`config.mk`:
```
export PLATFORM = asap7
export DESIGN_NAME = seven_segment_multi_display_flat
export DESIGN_NICKNAME = d
export VERILOG_FILES = /design/src/rtl/seven_seg_pkg.sv /design/src/rtl/seven_segment_multi_display_if.sv /design/src/rtl/seg7_hex_decode.sv /design/src/rtl/seven_segment_multi_display.sv /design/src/flat_wrapper.sv
export SDC_FILE = /design/constraint.sdc
export NUM_CORES = 1
export LEC_CHECK = 0
export ABC_AREA = 1
export BUFFER_PORTS_ARGS = -buffer_cell BUFx3_ASAP7_75t_R
export CAP_MARGIN = 20
export CORE_ASPECT_RATIO = 0.8
export CORE_MARGIN = 0.75
export CORE_UTILIZATION = 38
export CORNER = BC
export CTS_BUF_LIST = BUFx4_ASAP7_75t_R BUFx8_ASAP7_75t_R
export DETAILED_ROUTE_END_ITERATION = 8
export PLACE_DENSITY_LB_ADDON = 0.1
export SLEW_MARGIN = 20
export SYNTH_ARGS = -nofsm -noshare
export SYNTH_HDL_FRONTEND = slang
export SYNTH_SLANG_ARGS = --single-unit
```
`constraint.sdc`:
```
# times in ps, capacitances in fF
create_clock -name clk_clk -period 400 [get_ports clk_clk]
set_input_delay 60 -clock clk_clk [delete_from_list [all_inputs] [get_ports clk_clk]]
set_output_delay 60 -clock clk_clk [all_outputs]
set_load 10 [all_outputs]
```
`src/rtl/seven_seg_pkg.sv`:
```
// Shared constants, types and helpers for the multi-register 7-segment display driver.
package seven_seg_pkg;

  // All segments off (active-low).
  localparam logic [6:0] SEG_BLANK = 7'h7F;

  // Active-low {g,f,e,d,c,b,a} encoding for hex digits 0..F.
  localparam logic [6:0] HEX_SEG [16] = '{
    7'h40, 7'h79, 7'h24, 7'h30,
    7'h19, 7'h12, 7'h02, 7'h78,
    7'h00, 7'h10, 7'h08, 7'h03,
    7'h46, 7'h21, 7'h06, 7'h0E
  };

  typedef enum logic {MANUAL, AUTO} state_e;

  // Register-select width; never narrower than one bit.
  function automatic int unsigned sel_width(int unsigned n);
    return (n <= 1) ? 1 : $clog2(n);
  endfunction

endpackage

```
`src/rtl/seven_segment_multi_display_if.sv`:
```
// Bus between the register file / controller and the display driver.
interface seven_segment_multi_display_if import seven_seg_pkg::*; #(
  parameter int unsigned NUM_REGS   = 4,
  parameter int unsigned DATA_W     = 16,
  parameter int unsigned NUM_DIGITS = 8,
  parameter int unsigned SEL_W      = sel_width(NUM_REGS)
) ();

  logic [NUM_REGS*DATA_W-1:0] reg_data;
  logic [SEL_W-1:0]           reg_select;
  logic                       mode_auto;
  logic                       blank_lz;
  logic                       hold;
  logic [NUM_DIGITS*7-1:0]    seg_out;
  logic [SEL_W-1:0]           active_index;
  logic                       index_strobe;

  modport master (
    output reg_data, reg_select, mode_auto, blank_lz, hold,
    input  seg_out, active_index, index_strobe
  );

  modport slave (
    input  reg_data, reg_select, mode_auto, blank_lz, hold,
    output seg_out, active_index, index_strobe
  );

endinterface

```
`src/rtl/seg7_hex_decode.sv`:
```
// Combinational hex nibble to active-low 7-segment pattern.
module seg7_hex_decode import seven_seg_pkg::*; (
  input  logic [3:0] hex,
  output logic [6:0] seg
);

  assign seg = HEX_SEG[hex];

endmodule

```
`src/rtl/seven_segment_multi_display.sv`:
```
// Multi-register hex display driver: manual or timed auto-rotation over NUM_REGS
// registers, snapshot of the selected register, registered active-low digit outputs.
module seven_segment_multi_display import seven_seg_pkg::*; #(
  parameter int unsigned NUM_REGS     = 4,
  parameter int unsigned DATA_W       = 16,
  parameter int unsigned NUM_DIGITS   = 8,
  parameter int unsigned DWELL_CYCLES = 50000000,
  parameter int unsigned SHOW_INDEX   = 1
) (
  input logic                          clk_clk,
  input logic                          reset_reset,
  seven_segment_multi_display_if.slave bus
);

  localparam int unsigned SEL_W = sel_width(NUM_REGS);
  localparam int unsigned ND    = DATA_W / 4;
  localparam int unsigned CNT_W = $clog2(DWELL_CYCLES);

  localparam logic [CNT_W-1:0] DWELL_LAST = CNT_W'(DWELL_CYCLES - 1);
  localparam logic [SEL_W-1:0] IDX_LAST   = SEL_W'(NUM_REGS - 1);

  state_e                  state_q, state_d;
  logic [CNT_W-1:0]        dwell_q, dwell_d;
  logic [SEL_W-1:0]        index_q, index_d;
  logic                    strobe_q, strobe_d;
  logic [DATA_W-1:0]       snap_q, snap_d;
  logic [NUM_DIGITS*7-1:0] seg_q, seg_d;

  logic                    sel_ok;
  logic [3:0]              idx_nib;
  logic [6:0]              idx_seg;
  logic [6:0]              dec_seg [ND];
  int                      msn;

  assign sel_ok  = 32'(bus.reg_select) < NUM_REGS;
  assign idx_nib = 4'(index_q);

  // Mode FSM, dwell counter and index selection.
  always_comb begin
    state_d = bus.mode_auto ? AUTO : MANUAL;
    dwell_d = dwell_q;
    index_d = index_q;
    case (state_q)
      MANUAL: begin
        // Counter sits at zero so rotation starts a full dwell after entering AUTO.
        dwell_d = '0;
        if (!bus.hold && sel_ok) index_d = bus.reg_select;
      end
      AUTO: begin
        if (!bus.hold) begin
          if (dwell_q == DWELL_LAST) begin
            dwell_d = '0;
            index_d = (index_q == IDX_LAST) ? '0 : index_q + SEL_W'(1);
          end else begin
            dwell_d = dwell_q + CNT_W'(1);
          end
        end
      end
      default: ;
    endcase
    strobe_d = (index_d != index_q);
    snap_d   = bus.hold ? snap_q : bus.reg_data[index_q*DATA_W +: DATA_W];
  end

  // Per-digit hex decoders plus one for the index digit.
  for (genvar g = 0; g < ND; g++) begin : g_dec
    seg7_hex_decode u_dec (
      .hex (snap_q[g*4 +: 4]),
      .seg (dec_seg[g])
    );
  end

  seg7_hex_decode u_idx_dec (
    .hex (idx_nib),
    .seg (idx_seg)
  );

  // Locate the most significant non-zero nibble (0 when the snapshot is zero).
  always_comb begin
    msn = 0;
    for (int i = 0; i < ND; i++) begin
      if (snap_q[i*4 +: 4] != 4'h0) msn = i;
    end
  end

  // Assemble the digit image: data digits, optional blanking, optional index digit.
  always_comb begin
    seg_d = {NUM_DIGITS{SEG_BLANK}};
    for (int i = 0; i < ND; i++) begin
      seg_d[i*7 +: 7] = (bus.blank_lz && (i > msn)) ? SEG_BLANK : dec_seg[i];
    end
    if (SHOW_INDEX != 0) seg_d[(NUM_DIGITS-1)*7 +: 7] = idx_seg;
  end

  // State and output registers; reset blanks the display immediately.
  always_ff @(posedge clk_clk or posedge reset_reset) begin
    if (reset_reset) begin
      state_q  <= MANUAL;
      dwell_q  <= '0;
      index_q  <= '0;
      strobe_q <= 1'b0;
      snap_q   <= '0;
      seg_q    <= {NUM_DIGITS{SEG_BLANK}};
    end else begin
      state_q  <= state_d;
      dwell_q  <= dwell_d;
      index_q  <= index_d;
      strobe_q <= strobe_d;
      snap_q   <= snap_d;
      seg_q    <= seg_d;
    end
  end

  assign bus.seg_out      = seg_q;
  assign bus.active_index = index_q;
  assign bus.index_strobe = strobe_q;

endmodule

```
`src/flat_wrapper.sv`:
```
// flat-port wrapper written by rule: the top's interface ports become plain ports
module seven_segment_multi_display_flat import seven_seg_pkg::*;
#(
  parameter int unsigned NUM_REGS     = 4,
  parameter int unsigned DATA_W       = 16,
  parameter int unsigned NUM_DIGITS   = 8,
  parameter int unsigned DWELL_CYCLES = 50000000,
  parameter int unsigned SHOW_INDEX   = 1
)
  (clk_clk, reset_reset, bus_reg_data, bus_reg_select, bus_mode_auto, bus_blank_lz, bus_hold, bus_seg_out, bus_active_index, bus_index_strobe);
  seven_segment_multi_display_if #(.NUM_REGS(NUM_REGS), .DATA_W(DATA_W), .NUM_DIGITS(NUM_DIGITS)) bus_i ();
  input logic clk_clk;
  input logic reset_reset;
  input wire logic [$bits(bus_i.reg_data)-1:0] bus_reg_data;
  input wire logic [$bits(bus_i.reg_select)-1:0] bus_reg_select;
  input wire logic [$bits(bus_i.mode_auto)-1:0] bus_mode_auto;
  input wire logic [$bits(bus_i.blank_lz)-1:0] bus_blank_lz;
  input wire logic [$bits(bus_i.hold)-1:0] bus_hold;
  output wire logic [$bits(bus_i.seg_out)-1:0] bus_seg_out;
  output wire logic [$bits(bus_i.active_index)-1:0] bus_active_index;
  output wire logic [$bits(bus_i.index_strobe)-1:0] bus_index_strobe;
  assign bus_i.reg_data = bus_reg_data;
  assign bus_i.reg_select = bus_reg_select;
  assign bus_i.mode_auto = bus_mode_auto;
  assign bus_i.blank_lz = bus_blank_lz;
  assign bus_i.hold = bus_hold;
  assign bus_seg_out = bus_i.seg_out;
  assign bus_active_index = bus_i.active_index;
  assign bus_index_strobe = bus_i.index_strobe;
  seven_segment_multi_display #(.NUM_REGS(NUM_REGS), .DATA_W(DATA_W), .NUM_DIGITS(NUM_DIGITS), .DWELL_CYCLES(DWELL_CYCLES), .SHOW_INDEX(SHOW_INDEX)) u_core (.clk_clk(clk_clk), .reset_reset(reset_reset), .bus(bus_i));
endmodule
```
==> results by group, run 1 <==
Clocking
  • Gates resized, CTS repair: 0
  • CTS max path bufs: 2
  • Sink Count: 80
  • Post-CTS Hold Buffers: 0
  • H-tree Lvls: 3
  • CTS Buf Count: 9
  • Clock latency on the worst-skew pair: just under 50 ps
  • Post-CTS setup buffer count: 0
  • CTS tree: built
  • Clock slew at reported path FFs: 20 ps
  • CTS root buf: BUFx4

Logic synthesis
  • Synth top area share: approximately two fifths
  • Post-synthesis register bit count: 80
  • Post-synth top cells: 97 x INVx1, 80 x DFFASRHQNx1, 49 x NOR2x1
  • Count leader, synth: INVx1
  • Seq/Total Area, Yosys: between 40% and 50%
  • Syn avg cell area: 0.131 um2
  • Top FF cell, synth: DFFASRHQNx1
  • Synth async-reset ratio: between 90% and 100%
  • Cell area after synthesis: 74.2 um2
  • Post-synth cell types: 39
  • Mapped Cells: about 570
  • Synth area leaders: DFFASRHQNx1 41%, NOR2x1 5.8%, OA21x2 5.8%
  • Dominant cell type by area after synthesis: DFFASRHQNx1
  • Synth warn: 1

Detailed routing
  • Final ANT Viol Nets: 0
  • DRC: 0
  • WL M3: between 700 and 800 um
  • DRT iter0 DRCs: 146
  • M2 WL: between 600 and 700 um
  • M4 WL post-DR: between 100 and 150 um
  • Via density: between 6 and 7
  • Drt first pass iters: 4
  • Via count: between 5k and 6k
  • DRT Wirelength: 1580 um
  • Routed length per instance: 1.89 um

Worst setup path
  • Slowest CP cell: INVx1
  • Startpoint types: flip-flop
  • Worst Path Class, Setup: flip-flop to primary output
  • Setup crit start: u_core.bus.active_index[0]
  • FF-to-FF setup slack: between 100 and 150 ps
  • CP max stage delay: 64 ps
  • Worst Path Required: 340 ps
  • R2R Path End: u_core.snap_q[3]
  • Crit path to: bus_active_index[0]
  • CP arrival: roughly 210 ps
  • CP Cell Sequence: INVx1 -> BUFx3
  • Worst setup EP type: primary output
  • Worst flop-to-flop path startpoint: u_core.bus.active_index[0]
  • Critical Path Fanout Max: 21
  • Worst-case reg-to-reg path depth: 4

Power
  • Max rail drop VDD: approximately 4.4 mV
  • PwrDens: 11,000 nW/um2
  • Internal power: 0.541 mW
  • Gate power share: between 40% and 50%
  • Leakage: just over 40 nW
  • P_sw: 0.442 mW
  • Part of the power in registers: between 30 and 40%
  • Clk pwr share: 19.3%
  • Switching share of power: 44.9%

Die
  • Die Wd: approximately 17 um
  • Core area: ~190 um2
  • Row count: between 40 and 50
  • Initial Util: a little under two fifths
  • I/O pins: between 100 and 150
  • Die area: between 200 and 250 um2
  • Die height: 14.0 um

STA
  • Final hold violation count: 0
  • Slew Limit Fails: 0
  • Fmax achieved: about 3.6 GHz
  • Final WS setup: around 130 ps
  • WHS: 6.99 ps
  • Final setup violation count: 0
  • Unrepaired setup endpoints after global routing: no
  • Least-Margin Pin Slew: between 100 and 150 ps
  • Worst slew margin: between 60% and 70%
  • Final TNS setup: 0 ps
  • Period Utilization, post-route: between 60% and 70%
  • Skew final: approximately 3.7 ps
  • Crit path time final: 275 ps

Flow run
  • Max-Cap Viols: 0

Cells and area
  • ANT cells: 0
  • Share of layout cells above drive strength 1: a little under a third
  • Synthesis-to-layout area growth: 20.3%
  • Final nets: 812

Status
  • Status: finished, final reports clean

Hold path
  • Worst min-delay path category: input pin to flip-flop

Global route
  • M3 Resource Use GR: 16.1%
  • Largest net degree at the start of global routing: 59
  • M2 Usage GRT: 18.6%
  • Global-route wire length before repair: 2540 um
  • Vias in the first global route: ~5.3k
  • Global routing's busiest layer: M2
  • M4 global-route usage: between 3 and 4%
  • Global route total overflow: 0
  • Overall Global Routing Usage: slightly above 8%

Placement
  • Post-Place Worst Slack: between 100 and 150 ps
  • GPL Wtd Cong: 0.547
  • IO Port Bufs: 108
  • Post-DP HPWL: approximately 1200 um
==> cell type report <==
type / instances / area (um2)
clock buffer: 10 / 1.09
clock inverter: 6 / 0.525
fill: 1068 / 105
inverter: 101 / 4.56
multi-input combinational: 337 / 35.9
sequential: 80 / 30.3
tap: 92 / 2.68
tie: 102 / 4.46
timing repair buffer: 110 / 9.68
==> metrics by stage <==
step,area [um2],std cells,utilization (%),power [mW]
2_1_floorplan,78.5,665,-,0.709
3_3_place_gp,87.6,822,45.2,0.800
3_5_place_dp,87.6,822,45.2,0.803
4_1_cts,89.2,838,46.0,0.992
5_1_grt,89.2,838,46.0,1.02
6_report,89.2,838,46.0,0.983
==> layout by cell type (no fill, tap or decap), types with 2 or more instances in the layout <==
cell	instances
BUFx3	109
TIEHIx1	101
INVx1	96
DFFASRHQNx1	80
NOR2x1	49
NAND2x1	48
OA21x2	42
AO21x1	41
AND3x1	22
OAI21x1	17
OA22x2	15
AND2x2	14
AO221x1	14
AOI21x1	10
BUFx4	9
OA211x2	8
AO32x1	8
NOR2x2	6
XOR2x2	5
NAND3x1	5
NAND2x2	4
AND4x1	4
OR4x1	4
INVx4	3
OR2x2	3
NOR3x1	3
INVx2	3
INVx5	3
OR4x2	2
NAND3x2	2
AND2x4	2
INVx3	2
XNOR2x2	2
AOI211x1	2
==> metal layers <==
metal / vias up / part of all wire (%)
M6: 2 / 0
M3: 319 / 47
M5: 2 / 5.2
M7: - / 0
M2: 2952 / 40
M4: 93 / 7.8
M1: 2084 / -
==> logic make-up (layout without fill, tap and decap cells) <==
logic type	Yosys count	after routing	synth area share, %
simple gates	170	170	22.7
compound gates	159	159	23.9
buf+inv	146	227	10.6
flops	80	80	40.9
xor+xnor	8	8	1.75
other cells	2	102	0.118
==> critical path, delay by kind of cell (launching register included) <==
family,cells,cell delay [ps]
buf+inv,2,100
flops,1,61
==> power groups by stage <==
stage / sequential (mW) / clock, mW / combinational (mW)
2_1_floorplan: 0.326 / 0 / 0.384
3_3_place_gp: 0.338 / 0 / 0.462
3_5_place_dp: 0.339 / 0 / 0.464
4_1_cts: 0.332 / 0.196 / 0.464
5_1_grt: 0.335 / 0.206 / 0.479
6_report: 0.331 / 0.190 / 0.462
==> state kept, by name (all words and copies together), names as in the netlist <==
signal,count
u_core.state_q,1
u_core.dwell_q,26
u_core.snap_q,16
u_core.bus.index_strobe,1
u_core.bus.active_index,2
u_core.bus.seg_out,34
==> worst min-delay path by stage <==
stage                               start                      to  slack (ps)  depth (start not counted)
2_1_floorplan  u_core.bus.active_index[1]  u_core.bus.seg_out[55]          38                          0
3_5_place_dp            u_core.dwell_q[3]       u_core.dwell_q[3]          40                          1
3_3_place_gp            u_core.dwell_q[3]       u_core.dwell_q[3]          40                          1
6_report                    bus_mode_auto          u_core.state_q           7                          1
5_1_grt                     bus_mode_auto          u_core.state_q           2                          1
4_1_cts                     bus_mode_auto          u_core.state_q           4                          1
No activity file was read; power rests on OpenSTA's default activity.
==> run 2, diff against run 1 <==
- ABC_AREA: 1 -> 0
- clock period: 400 -> 260 ps (I/O delays scaled with it)
==> run 2 against run 1 <==
Net effect:
- largest cell class unchanged
- critical path type unchanged
- via count is 0.39% higher
- critical endpoint is now bus_active_index[1]
- worst setup slack got worse by 100 ps
- die area down 1.3%
==> results by group, run 2 <==
STA
  • Fmax achieved: ~4.2 GHz
  • Final hold violation count: 0 (unchanged)
  • Worst slew margin: 74.6% (+13 points)
  • Period Utilization, post-route: 91.7%
  • Skew final: 3.16 ps (-0.586 ps)
  • Crit path time final: between 200 and 250 ps
  • Final TNS setup: 0 ps (unchanged)
  • Least-Margin Pin Slew: 81.3 ps (-40.1 ps)
  • Unrepaired setup endpoints after global routing: no
  • Final setup violation count: 0 (unchanged)
  • Slew Limit Fails: 0 (unchanged)

Placement
  • # placed instances: 816 (-0.73%)
  • Post-DP HPWL: 1180 um (-3.4%)
  • GPL Wtd Cong: 0.556 (+1.8%)
  • IO Port Bufs: 108 (unchanged)

Worst setup path
  • Slowest CP cell: DFFASRHQNx1
  • Startpoint types: flip-flop
  • Worst setup EP type: primary output
  • Worst Path Required: 221 ps (-119 ps)
  • Most frequent CP cell: BUFx3
  • CP arrival: 199 ps (-15 ps)
  • Worst Path Class, Setup: flip-flop to primary output
  • CP Cell Sequence: INVx1 -> BUFx3 -> BUFx3
  • Critical Path Fanout Max: 19 (-9.5%)
  • CP max stage delay: 44 ps (-20 ps)

Logic synthesis
  • Synth async-reset ratio: 100% (unchanged)
  • Synth top area share: 41.5% (+0.61 points)
  • Top FF cell, synth: DFFASRHQNx1
  • Mapped Cells: 559 (-1.1%)
  • Cell area after synthesis: 73.1 um2 (-1.5%)
  • Count leader, synth: DFFASRHQNx1
  • Seq/Total Area, Yosys: 41.5% (+0.61 points)
  • Dominant cell type by area after synthesis: DFFASRHQNx1
  • Synth area leaders: DFFASRHQNx1 42%, AO21x1 9.5%, AND2x2 6.0%
  • Post-synthesis register bit count: 80 (unchanged)
  • Syn avg cell area: 0.131 um2 (-0.42%)
  • Post-synth top cells: 80 x DFFASRHQNx1, 79 x AO21x1, 68 x INVx1
  • Synth warn: 1 (unchanged)
  • Post-synth cell types: 38 (-2.6%)

Clocking
  • CTS max path bufs: 2 (unchanged)
  • H-tree Lvls: 3 (unchanged)
  • Clock slew at reported path FFs: 18 ps (-2 ps)
  • Sink Count: 80 (unchanged)
  • CTS root buf: BUFx4
  • Post-CTS setup buffer count: 0 (unchanged)
  • Clock latency on the worst-skew pair: 49 ps (about the same)
  • CTS Buf Count: 9 (unchanged)
  • CTS tree: built

Die
  • Core area: 188 um2 (-3.2%)
  • Row count: 45 (-2.2%)
  • Die Wd: 17.0 um (-0.68%)
  • Die area: 236 um2 (-1.3%)
  • Die height: 13.9 um (-0.66%)
  • I/O pins: 130 (unchanged)
  • Initial Util: 38.9% (+0.68 points)

Detailed routing
  • Drt first pass iters: 3 (-1)
  • Routed length per instance: 1.85 um (-1.7%)
  • DRT Wirelength: 1550 um (-2.2%)
  • Final ANT Viol Nets: 0 (unchanged)
  • DRT iter0 DRCs: 146 (unchanged)
  • Via density: 6.56 (+0.87%)
  • Via count: 5,473 (+0.39%)
  • DRC: 0 (unchanged)

Global route
  • Largest net degree at the start of global routing: 40 (-32%)
  • Overall Global Routing Usage: 8.22% (-0.014 points)
  • Vias in the first global route: 5,257 (-0.68%)
  • Global-route wire length before repair: 2500 um (-1.3%)
  • M2 Usage GRT: 19.5% (+0.94 points)
  • Global routing's busiest layer: M2
  • Global route total overflow: 0 (unchanged)
  • M4 global-route usage: 3.30% (+0.21 points)
  • M3 Resource Use GR: 14.6% (-1.5 points)

Cells and area
  • ANT cells: 0 (unchanged)
  • Commonest non-fill, non-tap cell in the layout: BUFx3
  • Most frequent cells in the layout: 123 x BUFx3, 101 x TIEHIx1, 80 x DFFASRHQNx1
  • Final nets: 810 (-0.25%)
  • Fillers: 1,034 (-3.2%)
  • Register Area: 30.3 um2 (unchanged)
  • Non-Filler Instances: 834 (-0.48%)
  • Synthesis-to-layout area growth: 20.8%
  • Multi-input logic area: 35.2 um2 (-1.7%)
  • Max reg flops: 34 (unchanged)
  • Share of layout cells above drive strength 1: 37.5% (+5.9 points)

Power
  • Leakage: 43.9 nW (+5.6%)
  • Max rail drop VDD: 6.00 mV (+36%)
  • PwrDens: 18,100 nW/um2 (+64%)

Status
  • Status: finished, final reports clean

Flow run
  • Max-Cap Viols: 0 (unchanged)

Hold path
  • Worst min-delay path category: input pin to async pin
==> run 2: cell types whose count changed after synthesis, sizes merged, moves of 14 or more <==
cell / delta
AND2: +34
AO21: +39
INV: -33
NAND2: -38
NOR2: -39
OA21: -30
OA211: +22
OA22: -14
OR2: +19
OR3: +23
==> run 2: critical path, delay by kind of cell, from the launching register on <==
kind	cells	cell delay, ps
buffers and inverters	3	100
DFF	1	44
==> run 2: final timing paths <==
kind / start / cells after the start / slack (ps) / to
max reg2reg: u_core.dwell_q[9] / 6 / 28 / u_core.dwell_q[14]
min reg2reg: u_core.snap_q[4] / 1 / 52 / u_core.bus.seg_out[11]
min: reset_reset / 2 / 3 / u_core.dwell_q[17]
min in group clk_clk: bus_hold / 2 / 9 / u_core.bus.index_strobe
max: u_core.bus.active_index[1] / 3 / 22 / bus_active_index[1]
max in group asynchronous: reset_reset / 3 / 171 / u_core.bus.seg_out[21]
==> run 2: timing repair <==
action,in CTS,in global routing
endpoints found under the hold margin,1,0
hold buffers,2,0
resized for setup,0,0
==> run 2: cell families after synthesis <==
logic type | count (synthesis) | share of synthesized area, %
xor gates and xnor gates | 15 | 3.29
and+or+nand+nor | 175 | 22.2
other | 2 | 0.120
buffers and inverters | 126 | 10.1
DFF | 80 | 41.5
AOI/OAI and AO/OA | 161 | 22.7
==> run 2: power by group <==
| group | leakage [nW] | internal, mW | switching (mW) | total (mW) |
|---|---|---|---|---|
| combinational | 34.1 | 0.327 | 0.478 | 0.805 |
| clock | 1.04 | 0.103 | 0.167 | 0.270 |
| sequential | 8.77 | 0.456 | 0.0675 | 0.523 |
| total | 43.9 | 0.886 | 0.712 | 1.60 |
==> run 2: final cells by class <==
type	count	share of cell area, %
Multi-Input combinational cell	351	39.9
Sequential cell	80	34.4
Timing Repair Buffer	127	12.7
Tie cell	102	5.05
Inverter	68	3.39
Tap cell	90	2.97
Clock buffer	10	1.16
Clock inverter	6	0.479
==> run 2: layer usage <==
layer / vias to the layer above / wire length (um)
M7: - / 0
M6: 0 / 0
M5: 0 / 76
M4: 79 / 136
M3: 263 / 690
M2: 2997 / 642
M1: 2134 / -
==> run 2: per-stage QoR <==
| step | setup WS [ps] | power [mW] | instance area [um2] | util (%) | hold slack (ps) |
|---|---|---|---|---|---|
| after floorplan | 35.7 | 1.18 | 77.4 | - | 29.0 |
| after CTS | 23.0 | 1.61 | 88.3 | 47.0 | 1.51 |
| final | 21.5 | 1.60 | 88.3 | 47.0 | 2.95 |
| after detailed placement | 34.5 | 1.34 | 86.7 | 46.2 | 39.6 |
| after global routing | 13.5 | 1.66 | 88.3 | 47.0 | 0.204 |
| after global placement | 38.3 | 1.34 | 86.7 | 46.2 | 39.4 |
